$ cat src/rtl/delay_line_uart_tx.sv
// Serial result transmitter: sends one 16-bit measurement word as two
// back-to-back UART 8N1 frames (low byte first) behind a valid/ready handshake.
module delay_line_uart_tx #(
  parameter int unsigned CLKS_PER_BIT = 16
) (
  input  logic        clk,
  input  logic        rst_n,
  input  logic [15:0] i_data,
  input  logic        i_valid,
  output logic        o_ready,
  output logic        o_tx,
  output logic        o_busy
);

  localparam int unsigned CW = $clog2(CLKS_PER_BIT);
  localparam logic [CW-1:0] CNT_LAST = CW'(CLKS_PER_BIT - 1);

  typedef enum logic [1:0] {IDLE, START, DATA, STOP} state_e;

  state_e         state_q, state_d;
  logic           byte_q, byte_d;
  logic [2:0]     bit_q, bit_d;
  logic [CW-1:0]  cnt_q, cnt_d;
  logic [15:0]    shreg_q, shreg_d;
  logic           tx_q, tx_d;
  logic           cnt_done;

  assign cnt_done = (cnt_q == CNT_LAST);

  always_ff @(posedge clk or negedge rst_n) begin
    if (!rst_n) begin
      state_q <= IDLE;
      byte_q  <= 1'b0;
      bit_q   <= '0;
      cnt_q   <= '0;
      shreg_q <= '0;
      tx_q    <= 1'b1;
    end else begin
      state_q <= state_d;
      byte_q  <= byte_d;
      bit_q   <= bit_d;
      cnt_q   <= cnt_d;
      shreg_q <= shreg_d;
      tx_q    <= tx_d;
    end
  end

  // The line value for the next bit period is loaded on the same edge that
  // ends the current one, so o_tx stays a pure flop output. Each completed
  // data bit shifts the word right; after eight shifts the high byte sits in
  // shreg_q[7:0] ready for the second frame.
  always_comb begin
    state_d = state_q;
    byte_d  = byte_q;
    bit_d   = bit_q;
    cnt_d   = cnt_q;
    shreg_d = shreg_q;
    tx_d    = tx_q;
    unique case (state_q)
      IDLE: begin
        if (i_valid) begin
          state_d = START;
          byte_d  = 1'b0;
          bit_d   = '0;
          cnt_d   = '0;
          shreg_d = i_data;
          tx_d    = 1'b0;
        end
      end
      START: begin
        if (cnt_done) begin
          state_d = DATA;
          bit_d   = '0;
          cnt_d   = '0;
          tx_d    = shreg_q[0];
        end else begin
          cnt_d = cnt_q + CW'(1);
        end
      end
      DATA: begin
        if (cnt_done) begin
          cnt_d   = '0;
          shreg_d = {1'b0, shreg_q[15:1]};
          if (bit_q == 3'd7) begin
            state_d = STOP;
            tx_d    = 1'b1;
          end else begin
            bit_d = bit_q + 3'd1;
            tx_d  = shreg_q[1];
          end
        end else begin
          cnt_d = cnt_q + CW'(1);
        end
      end
      STOP: begin
        if (cnt_done) begin
          cnt_d = '0;
          if (!byte_q) begin
            state_d = START;
            byte_d  = 1'b1;
            tx_d    = 1'b0;
          end else begin
            state_d = IDLE;
            tx_d    = 1'b1;
          end
        end else begin
          cnt_d = cnt_q + CW'(1);
        end
      end
      default: state_d = IDLE;
    endcase
  end

  assign o_ready = (state_q == IDLE);
  assign o_busy  = ~o_ready;
  assign o_tx    = tx_q;

endmodule

$ cat config.mk
export PLATFORM = asap7
export DESIGN_NAME = delay_line_uart_tx
export DESIGN_NICKNAME = d
export VERILOG_FILES = /design/src/rtl/delay_line_uart_tx.sv
export SDC_FILE = /design/constraint.sdc
export NUM_CORES = 1
export LEC_CHECK = 0
export BUFFER_PORTS_ARGS = -buffer_cell BUFx2_ASAP7_75t_R
export CAP_MARGIN = 30
export CORE_ASPECT_RATIO = 1.1
export CORE_MARGIN = 1.2
export CORE_UTILIZATION = 62
export CORNER = WC
export CTS_CLUSTER_DIAMETER = 20
export CTS_CLUSTER_SIZE = 25
export DETAILED_ROUTE_END_ITERATION = 8
export PLACE_DENSITY = 0.86
export SYNTH_ARGS = -nofsm -noshare
export SYNTH_HDL_FRONTEND = slang
export SYNTH_SLANG_ARGS = --single-unit
$ cat constraint.sdc
# times in ps, capacitances in fF
create_clock -name clk -period 609 [get_ports clk]
set_input_delay 121.8 -clock clk [delete_from_list [all_inputs] [get_ports clk]]
set_output_delay 121.8 -clock clk [all_outputs]
set_load 2 [all_outputs]
# Yosys cells after proc, flatten, opt, wreduce, memory -nomap -nowiden
# Index checks and enable logic that the tools add are counted.
# Widths: inputs -> output; s select.
# totals
output_inout_bits	3
mem_bits_ro	0
elab_cells	57
inputBits	19
mem_count	0
latch_bits	0
ramBits	0
ff_bits	27
# classes
div_mod_pow	0
n_mux	27
add_sub_neg	2
magnitude_cmp	0
bitwise_logic	1
eq_ne	11
shifts	0
n_mul	0
n_reduce_logical	10
# ops
op	n
$mux 16	2
$pmux 16 s2	1
$mux 3	4
$ne 2x2->1 const B	6
$mux 2	5
$reduce_and 5->1	2
$pmux 3 s3	1
$mux 1	8
$mux 4	2
$pmux 2 s4	1
$pmux 4 s2	1
$reduce_and 3->1	2
$add 4x1->4 const B	1
$eq 2x2->1 const B	2
$eq 4x4->1 const B	1
$pmux 1 s4	1
$reduce_and 4->1	1
$reduce_bool 2->1	2
$add 3x1->3 const B	1
$eq 3x3->1 const B	1
$reduce_bool 3->1	1
$reduce_or 3->1	1
$eq 2x1->1 const B	1
$logic_not 2->1	1
2 further kinds	2

# Depth between registers and ports, before layout
# Gate-level depths: netlist (run 1).
# logic_depth
word_depth	4
mapped_depth	8
mapped_depth_nobuf	5

# Least setup slack after synthesis (run 1)
# No wires, ideal clock.
# synth_timing
path_kind	register to register
startpoint	register cnt_q[0]
endpoint	register shreg_q[1]
setup_ps	34.0
stages_incl_launch_ff	6
arrival_time_ps	373.9
required_ps	575.0
synth_period_minus_slack_ps	407.9
slack_ps	201.1
path_buffers	1
path_cell_list	DFFASRHQNx1 -> OR3x1 -> OR4x2 -> NAND2x2 -> BUFx6f -> OA21x2
# synth_between
elab_chain_cells	3
# synth_rtl
item	line_no	source
from (decl)	23	logic [CW-1:0] cnt_q, cnt_d;
from (signal assigned)	42	cnt_q <= cnt_d;
$eq 4x4->1	28	assign cnt_done = (cnt_q == CNT_LAST);
$ne 2x2->1 (no source line)	n/a	
$reduce_and 3->1 (no source line)	n/a	
to (signal assigned)	43	shreg_q <= shreg_d;
to (decl)	24	logic [15:0] shreg_q, shreg_d;
# Every way passes these cells.
# A chain may end at the register's enable or synchronous reset.

# Worst setup path after layout (run 1)
# layout_timing
startpoint	register state_q[0]
endpoint	output port o_ready
# layout_between
elab_chain_cells	1
# layout_rtl
item	line_no	source
from (decl)	20	state_e state_q, state_d;
from (signal assigned)	39	state_q <= state_d;
$logic_not 2->1	114	assign o_ready = (state_q == IDLE);
to (decl)	10	output logic o_ready,
# Every way passes these cells.

==> impl_metrics.ini, run 1 <==
[outcome]
outcome = finished, final reports clean

[finish]
fill_cells = 198
drive_above_1_share_pct = 40.10
num_antenna_cells = 0
design.final.nets = 222
area_growth_syn_to_layout_pct = 12.73

[synth]
synthesis.instances = 164
synth_simple_gate_area_share_pct = 11.32
ys_types = 27
flip_flop_and_latch_count_after_synthesis = 27
yosys.area_share.xor_xnor_pct = 1.353
netlist_area_um2 = 23.71
synth_sequential_area_ratio_pct = 43.17
synthAdderAreaFrac_pct = 0
synth_comb_area_leader = compound AO/OA/AOI/OAI gates
synthesis.yosys.warnings = 1
synth_compound_gate_area_share_pct = 33.33
synthesis.area_per_instance_um2 = 0.1446

[power_and_ir_drop]
power_leakage_nw = 327.4
p_sw_share_pct = 31.77
cell_internal_power_dissipation_mw = 0.03000
net-switching-power_mw = 0.01412
cellPowerDensity_nw_per_um2 = 1663
p_clk_share_pct = 38.3
vdd_drop_max_v = 0.001712
comb_power_share_pct = 8.7
power_frac_seq_pct = 53.0

[floorplanning]
die_h_um = 8.885
floorplan.die.width_um = 8.295
io-pin-count = 22
core-area_um2 = 36.22
num_rows = 23
floorplan.initialDensity_pct = 65.46
die_area_um2 = 73.70

[sta]
setup_repair_after_global_routing_missed_its_margin = false
worst_slew_pin_slew_ps = 181.0
finalWorstPathRequiredPeriod_ps = 500.7
holdWs_ps = 64.64
slew_violations = 0
final_report_setup_violation_count = 0
max_freq_mhz = 1997
final-hold-violation-count = 0
fin_tns_setup_ps = 0
worst_slew_margin_rel_pct = 43.45
max_clock_skew_ps = 9.434
final.period_utilization_pct = 82.21

[cts]
clock_tree.root_cell = BUFx2_ASAP7_75t_R
cts_sinks = 27
post_cts.repair.setup_buffers = 0
clk_transition_reported_paths_ps = 70
cts-root-to-sink-buffers = 2
insertion_delay_of_the_later_clocked_pin_in_the_worst_skew_pair_ps = 76
cts_hold_repair.buffers = 0
cts_made_buffers = 3
clock_tree_from_tritoncts = done
h-tree-depth = 1
ctsResizeCount = 0

[grt]
grt_pass1_wl_um = 656
number_of_global_route_vias_before_repair = 1487
total_track_usage_pct = 6.840
pin_count_of_the_biggest_net_entering_global_routing = 28
grt_overflow = 0

[detailed_routing]
remaining_drc_errors = 0
viasPerCell = 6.851
drt_iter0_markers = 68
drt.antenna.violating_nets = 0
wl_per_cell_um = 1.621
drt-total-wl_um = 402
dr.pass1.iters = 2
num_vias = 1699

[setup_path]
crit_chain = NAND2x2, INVx4, BUFx2
worst_path_dominant_cell_family = flip-flops
worst_setup_path_start_kind = flip-flop
setup.worst_path.class = flip-flop to output pin
crit_path_end_kind = output pin
cp_data_required_time_ps = 487
critPathBufInv = 2
critical-path-max-stage-delay_ps = 163
slowest_stage = DFFASRHQNx1_ASAP7_75t_R
worstPathArrival_ps = 379
worst-path-max-fanout = 10

[placed_design]
number_of_port_buffers = 21
hpwlAfterDp_um = 292.4
gpl.final_weighted_congestion = 0.4709

[min_path]
holdCritPathClass = input port to async pin

[run]
max_cap_violations = 0
[layer usage]
layer	vias up	track usage [%]	wire, µm
M3	115	14.59	209
M6	0	0	0
M4	17	1.244	38
M2	941	15.35	139
M1	626	-	-
M5	0	1.983	15
M7	-	0	0
[worst reg2reg max path, delay by kind of cell (launching register included)]
kind	cells	stage delay, ps
AOI/OAI and AO/OA	1	52
buffers and inverters	1	39
DFF	1	162
and+or+nand+nor	2	182
[cell usage after synthesis, drive strengths merged]
library cell	count	share of area (%)
OA21	32	14
DFFASRHQN	27	43
INV	24	4.6
AO221	16	10
BUF	15	6.0
AO21	6	2.2
OR3	6	2.2
NAND2	5	2.6
OAI21	5	2.5
AND2	4	1.5
AND3	4	1.5
NOR2	4	1.5
OA211	3	1.5
OR4	3	1.4
AO32	2	0.98
AOI21	2	0.98
XNOR2	2	1.4
NAND3	1	0.68
OA22	1	0.62
OAI22	1	0.62
TIEHI	1	0.18
[cells in the final DEF (no fill, tap or decap), types with 2 or more instances in the layout]
master	Yosys	layout
OAI21x1_ASAP7_75t_R	5	5
OA211x2_ASAP7_75t_R	3	3
AND3x1_ASAP7_75t_R	4	4
AO21x1_ASAP7_75t_R	6	6
NAND2x1_ASAP7_75t_R	2	2
BUFx2_ASAP7_75t_R	8	27
TIEHIx1_ASAP7_75t_R	1	27
AND2x2_ASAP7_75t_R	4	4
AO221x2_ASAP7_75t_R	6	6
XNOR2x2_ASAP7_75t_R	2	2
OR3x1_ASAP7_75t_R	6	6
INVx1_ASAP7_75t_R	23	23
DFFASRHQNx1_ASAP7_75t_R	27	27
AO32x1_ASAP7_75t_R	2	2
NAND2x2_ASAP7_75t_R	3	3
OR4x2_ASAP7_75t_R	2	2
AOI21x1_ASAP7_75t_R	2	2
AO221x1_ASAP7_75t_R	10	10
NOR2x1_ASAP7_75t_R	4	4
OA21x2_ASAP7_75t_R	32	32
[logic make-up after synthesis]
| group | count (synthesis) |
|---|---|
| compound gates | 68 |
| xor+xnor | 2 |
| buf+inv | 39 |
| flops | 27 |
| other cells | 1 |
| simple gates | 27 |
[flip-flops by register name (all words and copies together) (netlist names)]
name / flops
o_tx: 1
bit_q: 3
shreg_q: 16
byte_q: 1
state_q: 2
cnt_q: 4
[metrics by stage]
step	std cells	area, µm²	setup slack (ps)	utilization, %	total power [mW]
finish	248	26.73	108.3	73.79	0.04445
detailed placement	244	26.43	160.4	72.99	0.02821
floorplan	190	24.84	201.1	-	0.02594
global placement	244	26.43	166.2	72.99	0.02818
global route	248	26.73	93.79	73.79	0.04582
CTS	248	26.73	111.6	73.79	0.04446
[cell type report]
class,count,area (µm²),area share (%)
inverters,24,1.094,4.092
clock buffers,4,0.2916,1.091
multi-input cells,97,10.91,40.81
well taps,46,1.341,5.019
flip-flops and latches,27,10.24,38.30
repair buffers,23,1.677,6.274
tie cells,27,1.181,4.419
[power by group through the flow]
| stage | logic (mW) | registers (mW) | clock network [mW] |
|---|---|---|---|
| after detailed placement | 0.00382 | 0.0244 | 0 |
| after CTS | 0.00383 | 0.0236 | 0.0171 |
| after floorplan | 0.00155 | 0.0244 | 0 |
| final | 0.00385 | 0.0236 | 0.0170 |
| after global routing | 0.00411 | 0.0236 | 0.0181 |
| after global placement | 0.00379 | 0.0244 | 0 |
[path summary, 6_finish.rpt]
path / startpoint / end / slack [ps] / cells after the start
worst min register to register: bit_q[2] / bit_q[2] / 87 / 1
worst max register to register: state_q[0] / shreg_q[8] / 147 / 4
min in group clk: i_data[15] / shreg_q[15] / 67 / 2
worst min-delay path: rst_n / shreg_q[12] / 65 / 1
worst max-delay path: state_q[0] / o_ready / 108 / 3
max in group asynchronous: rst_n / o_tx / 451 / 1
(Power assumes the default switching activity.)
==> inputs of run 2 (changes only) <==
- CORE_UTILIZATION: 62 -> 58
- PLACE_DENSITY: 0.86 -> 0.81
- clock period: 609 -> 473 ps (I/O delays scaled with it)
==> run 2 against run 1 <==
Compared with the run above: combinational power rose by 26%; first-iteration DRC count shrank 56%; clock skew is 1.4 ps lower.
==> impl_metrics.ini, run 2 (same netlist as run 1, synthesis figures left out) <==
[outcome]
outcome = finished, final reports clean

[floorplanning]
floorplan.initialDensity_pct = 60.49
floorplan.die.width_um = 8.495
io-pin-count = 22
core-area_um2 = 39.19
num_rows = 24
die_h_um = 9.105
die_area_um2 = 77.35

[setup_path]
setup.worst_path.class = flip-flop to flip-flop
worstPathArrival_ps = 509
r2r_setup_slack_ps = 39
slowest_stage = DFFASRHQNx1_ASAP7_75t_R
worst_setup_path_start_kind = flip-flop
crit_chain = OR3x1, OR4x2, BUFx2, AO221x2, OA21x2
rr_worst_depth = 5
critical_path.reg2reg.endpoint = shreg_q[0]
critical-path-max-stage-delay_ps = 129
regToRegStartpoint = cnt_q[2]
worst-path-max-fanout = 10
cp_data_required_time_ps = 547
crit_path_end_kind = flip-flop

[finish]
layout_commonest_cell = BUFx2_ASAP7_75t_R
number_of_flip_flops_in_the_largest_register = 16
regMostFlops = shreg_q
top_regs = shreg_q x16, cnt_q x4, bit_q x3
final_instance_count_without_filler_cells = 257
commonest_cells_after_routing_fill_and_taps_aside = BUFx2_ASAP7_75t_R, OA21x2_ASAP7_75t_R, DFFASRHQNx1_ASAP7_75t_R, TIEHIx1_ASAP7_75t_R, INVx1_ASAP7_75t_R
area_growth_syn_to_layout_pct = 15.13
fill_cells = 221
num_antenna_cells = 0
drive_above_1_share_pct = 42.11
design.final.nets = 229

[sta]
setup_repair_after_global_routing_missed_its_margin = false
fin_tns_setup_ps = 0
final-hold-violation-count = 0
final.period_utilization_pct = 91.82
worst_slew_pin_slew_ps = 175.7
worst_slew_margin_rel_pct = 45.10
finalWorstPathRequiredPeriod_ps = 434.3
max_freq_mhz = 2302
slew_violations = 0
setup_slack_of_the_critical_path_after_layout_ps = 38.69
max_clock_skew_ps = 8.060
holdWs_ps = 37.49
final_report_setup_violation_count = 0

[grt]
number_of_global_route_vias_before_repair = 1583
pin_count_of_the_biggest_net_entering_global_routing = 28
grt_overflow = 0
grt_pass1_wl_um = 680
total_track_usage_pct = 6.937

[placed_design]
post-place-ws_ps = 49.89
number_of_port_buffers = 21
placedCellCount = 253
hpwlAfterDp_um = 308
gpl.final_weighted_congestion = 0.4937

[detailed_routing]
dr.pass1.iters = 4
drt.antenna.violating_nets = 0
viasPerCell = 6.451
drt_iter0_markers = 30
wl_per_cell_um = 1.572
drt-total-wl_um = 404
remaining_drc_errors = 0
num_vias = 1658

[power_and_ir_drop]
power_leakage_nw = 341.0
vdd_drop_max_v = 0.0008892
cellPowerDensity_nw_per_um2 = 2081

[cts]
cts_made_buffers = 3
cts-root-to-sink-buffers = 2
insertion_delay_of_the_later_clocked_pin_in_the_worst_skew_pair_ps = 75
clock_tree.root_cell = BUFx2_ASAP7_75t_R
ctsResizeCount = 0
clock_tree_from_tritoncts = done
cts_sinks = 27
cts_hold_repair.buffers = 0
h-tree-depth = 1
clk_transition_reported_paths_ps = 67
post_cts.repair.setup_buffers = 0

[run]
max_cap_violations = 0

[min_path]
holdCritPathClass = input port to async pin
[run 2: cell count changes in the layout (fill, tap and decap cells not counted), sizes merged]
cell / before / now
BUF: 27 / 34
[run 2: per-layer routing]
| metal | routed length, µm | vias up | track usage [%] | share of wire [%] |
|---|---|---|---|---|
| M2 | 147 | 920 | 14.99 | 36 |
| M6 | 0 | 0 | 0 | 0 |
| M7 | 0 | - | 0 | 0 |
| M3 | 203 | 82 | 14.47 | 50 |
| M4 | 31 | 16 | 1.485 | 7.7 |
| M5 | 21 | 0 | 2.759 | 5.2 |
| M1 | - | 640 | - | - |
[run 2: worst max-delay path by stage]
stage | start | to | slack (ps) | cells past startpoint
detailed placement | cnt_q[2] | shreg_q[0] | 50 | 5
finish | cnt_q[2] | shreg_q[0] | 39 | 5
global placement | cnt_q[2] | shreg_q[0] | 53 | 5
CTS | cnt_q[2] | shreg_q[0] | 41 | 5
floorplan | cnt_q[0] | shreg_q[1] | 65 | 5
global route | state_q[1] | shreg_q[0] | 26 | 5
[run 2: metrics by stage]
stage | power [mW] | area, µm² | utilization, %
CTS | 0.05737 | 27.29 | 69.64
global placement | 0.03622 | 27.00 | 68.90
finish | 0.05681 | 27.29 | 69.64
global route | 0.05890 | 27.29 | 69.64
detailed placement | 0.03622 | 27.00 | 68.90
floorplan | 0.03330 | 24.84 | -
[run 2: critical path, delay by kind of cell, from the launching register on]
| family | cells | cell delay (ps) |
|---|---|---|
| buffers and inverters | 1 | 58 |
| AOI/OAI and AO/OA | 2 | 84 |
| DFF | 1 | 129 |
| and+or+nand+nor | 2 | 162 |
[run 2: final cells by class]
type	instances	area (µm²)	share of cell area, %
clock buffers	4	0.2916	1.068
repair buffers	30	2.187	8.013
multi-input cells	97	10.91	39.96
well taps	48	1.400	5.128
tie cells	27	1.181	4.327
flip-flops and latches	27	10.24	37.50
inverters	24	1.094	4.006
[run 2: where the power goes]
group | switching, mW | total (mW) | internal [mW] | leakage [nW]
Sequential | 0 | 0.0303 | 0.0303 | 52.4
Clock | 0.0149 | 0.0216 | 0.00674 | 3.77
Combinational | 0.00296 | 0.00486 | 0.00161 | 285
==> inputs of run 3 (changes only) <==
- ABC_AREA: default -> 1
- REMOVE_ABC_BUFFERS: default -> 1
==> run 3 against run 2 <==
Compared with the run above: combinational power grew to 30 times the previous value; highest routed layer unchanged; non-clock buffer count is 4 lower; critical path type unchanged; largest cell class unchanged; die area is 4.3% higher.
==> impl_metrics.ini, run 3 <==
[floorplanning]
floorplan.die.width_um = 8.674
die_area_um2 = 80.68
floorplan.initialDensity_pct = 59.93
io-pin-count = 22
die_h_um = 9.301
num_rows = 25
core-area_um2 = 41.92

[finish]
layout_commonest_cell = INVx1_ASAP7_75t_R
final_instance_count_without_filler_cells = 278
regMostFlops = shreg_q
top_regs = shreg_q x16, cnt_q x4, bit_q x3
number_of_flip_flops_in_the_largest_register = 16
postLayoutCoreUtil_pct = 69.57
commonest_cells_after_routing_fill_and_taps_aside = INVx1_ASAP7_75t_R, DFFASRHQNx1_ASAP7_75t_R, TIEHIx1_ASAP7_75t_R, BUFx2_ASAP7_75t_R, AOI21x1_ASAP7_75t_R
drive_above_1_share_pct = 24.56
area_growth_syn_to_layout_pct = 16.08
num_antenna_cells = 0
design.final.nets = 248

[synth]
synth_comb_area_leader = simple AND/OR/NAND/NOR gates
synthAdderAreaFrac_pct = 0
synthesis.instances = 180
synth_sequential_area_ratio_pct = 40.74
synthesis.area_per_instance_um2 = 0.1396
post-synth-top-area-fraction_pct = 40.74
ys_top_cells_by_count = INVx1_ASAP7_75t_R, DFFASRHQNx1_ASAP7_75t_R, AOI21x1_ASAP7_75t_R
synthFlopType = DFFASRHQNx1_ASAP7_75t_R
ys_types = 26
synth_top_cell_by_area = DFFASRHQNx1_ASAP7_75t_R
flip_flop_and_latch_count_after_synthesis = 27
yosys.area_share.xor_xnor_pct = 0
postSynth.asyncResetShare_pct = 100.0
netlist_area_um2 = 25.12
yosys.cell_count.top_type = INVx1_ASAP7_75t_R
synth_compound_gate_area_share_pct = 22.75
synth_area_leaders = DFFASRHQNx1_ASAP7_75t_R, AOI21x1_ASAP7_75t_R, NOR2x2_ASAP7_75t_R
synthesis.yosys.warnings = 1
synth_simple_gate_area_share_pct = 26.47

[sta]
slew_violations = 0
final-hold-violation-count = 0
max_clock_skew_ps = 10.04
final.period_utilization_pct = 92.44
max_freq_mhz = 2287
worst_slew_margin_rel_pct = 41.71
setup_slack_of_the_critical_path_after_layout_ps = 35.75
final_report_setup_violation_count = 0
fin_tns_setup_ps = 0
finalWorstPathRequiredPeriod_ps = 437.3
setup_repair_after_global_routing_missed_its_margin = false
worst_slew_pin_slew_ps = 186.5

[detailed_routing]
num_vias = 1569
drt_iter0_markers = 25
wl_per_cell_um = 1.324
dr.pass1.iters = 2
viasPerCell = 5.644
drt.antenna.violating_nets = 0
drt-total-wl_um = 368
remaining_drc_errors = 0

[grt]
pin_count_of_the_biggest_net_entering_global_routing = 35
grt_pass1_wl_um = 646
number_of_global_route_vias_before_repair = 1583
grt_overflow = 0
total_track_usage_pct = 6.015

[setup_path]
crit_path_end_kind = flip-flop
crit_start = state_q[1]
critical_path.reg2reg.endpoint = shreg_q[0]
r2r_setup_slack_ps = 36
cp_data_required_time_ps = 520
worst-path-max-fanout = 31
setup.worst_path.class = flip-flop to flip-flop
worstPathArrival_ps = 484
worst_setup_path_start_kind = flip-flop
critical_path.endpoint = shreg_q[0]
regToRegStartpoint = state_q[1]
rr_worst_depth = 7

[cts]
clk_transition_reported_paths_ps = 72
h-tree-depth = 1
cts-root-to-sink-buffers = 2
clock_tree_from_tritoncts = done
clock_tree.root_cell = BUFx2_ASAP7_75t_R
cts_made_buffers = 3
cts_sinks = 27
insertion_delay_of_the_later_clocked_pin_in_the_worst_skew_pair_ps = 77

[placed_design]
post-place-ws_ps = 30.88
placedCellCount = 271
number_of_port_buffers = 21
gpl.final_weighted_congestion = 0.4986
hpwlAfterDp_um = 281.6

[power_and_ir_drop]
power_leakage_nw = 247.3
vdd_drop_max_v = 0.002546
cellPowerDensity_nw_per_um2 = 9444
totalPowerFinal_mw = 0.2754

[run]
max_cap_violations = 0

[outcome]
outcome = finished, final reports clean

[min_path]
holdCritPathClass = input port to flip-flop
-- run 3: cell types whose count changed after synthesis, moves of 3 or more --
cell / change
AO21x1_ASAP7_75t_R: +11
AO221x1_ASAP7_75t_R: -10
AO221x2_ASAP7_75t_R: -6
AOI21x1_ASAP7_75t_R: +20
BUFx2_ASAP7_75t_R: -4
BUFx3_ASAP7_75t_R: -3
INVx1_ASAP7_75t_R: +7
NAND2x1_ASAP7_75t_R: +8
NOR2x1_ASAP7_75t_R: +16
NOR2x2_ASAP7_75t_R: +15
OA211x2_ASAP7_75t_R: -3
OA21x2_ASAP7_75t_R: -29
OR3x1_ASAP7_75t_R: -4
-- run 3: final cells by class --
type	instances	area, µm²
inverters	32	1.487
multi-input cells	112	12.36
flip-flops and latches	27	10.24
clock buffers	4	0.4228
repair buffers	26	2.012
well taps	50	1.458
fillers	236	12.76
tie cells	27	1.181
-- run 3: where the power goes --
part	leakage [nW]	switching (mW)	total [mW]	internal, mW
clock network	7.07	0.0156	0.0277	0.0121
registers	67.4	0.0172	0.103	0.0858
logic	173	0.0851	0.145	0.0593
total	247	0.118	0.275	0.157
-- run 3: timing repair --
item                                    in CTS  in global routing
gates resized for setup                      0                  0
endpoints found under the setup margin       0                  1
setup buffers                                0                  3
hold endpoints to repair                     0                  0
hold buffers                                 0                  0
-- run 3: critical path, stage by stage, from the launching register on --
cell,delay (ps)
DFFASRHQNx1_ASAP7_75t_R,130
BUFx2_ASAP7_75t_R,56
NOR2x2_ASAP7_75t_R,21
INVx2_ASAP7_75t_R,25
OAI21x1_ASAP7_75t_R,26
BUFx6f_ASAP7_75t_R,68
NOR2x2_ASAP7_75t_R,35
AOI21x1_ASAP7_75t_R,25
-- run 3: worst min-delay path by stage --
stage | from | endpoint | slack (ps) | depth (start not counted)
2_1_floorplan | rst_n | o_tx | 52 | 0
3_3_place_gp | cnt_q[3] | cnt_q[3] | 85 | 1
3_5_place_dp | shreg_q[15] | shreg_q[15] | 85 | 1
4_1_cts | i_data[15] | shreg_q[15] | 29 | 3
5_1_grt | i_data[15] | shreg_q[15] | 24 | 3
6_report | i_data[15] | shreg_q[15] | 30 | 3
-- run 3: layer usage --
metal  share of wire (%)  GRT usage (%)  routed length, µm
M2                    36          12.29                133
M4                   5.4          1.450                 20
M5                   4.1          2.355                 15
M6                     0              0                  0
M3                    54          13.03                199
M7                     0              0                  0
-- run 3: through the flow --
stage	instance area (µm²)	hold slack (ps)
4_1_cts	28.94	29.26
3_3_place_gp	28.52	85.32
6_report	29.16	30.03
5_1_grt	29.16	24.28
2_1_floorplan	25.27	51.76
3_5_place_dp	28.52	84.63
-- run 3: kinds of logic after synthesis --
| family | Yosys count |
|---|---|
| and+or+nand+nor | 59 |
| AOI/OAI and AO/OA | 53 |
| buffers and inverters | 40 |
| DFF | 27 |
| other | 1 |
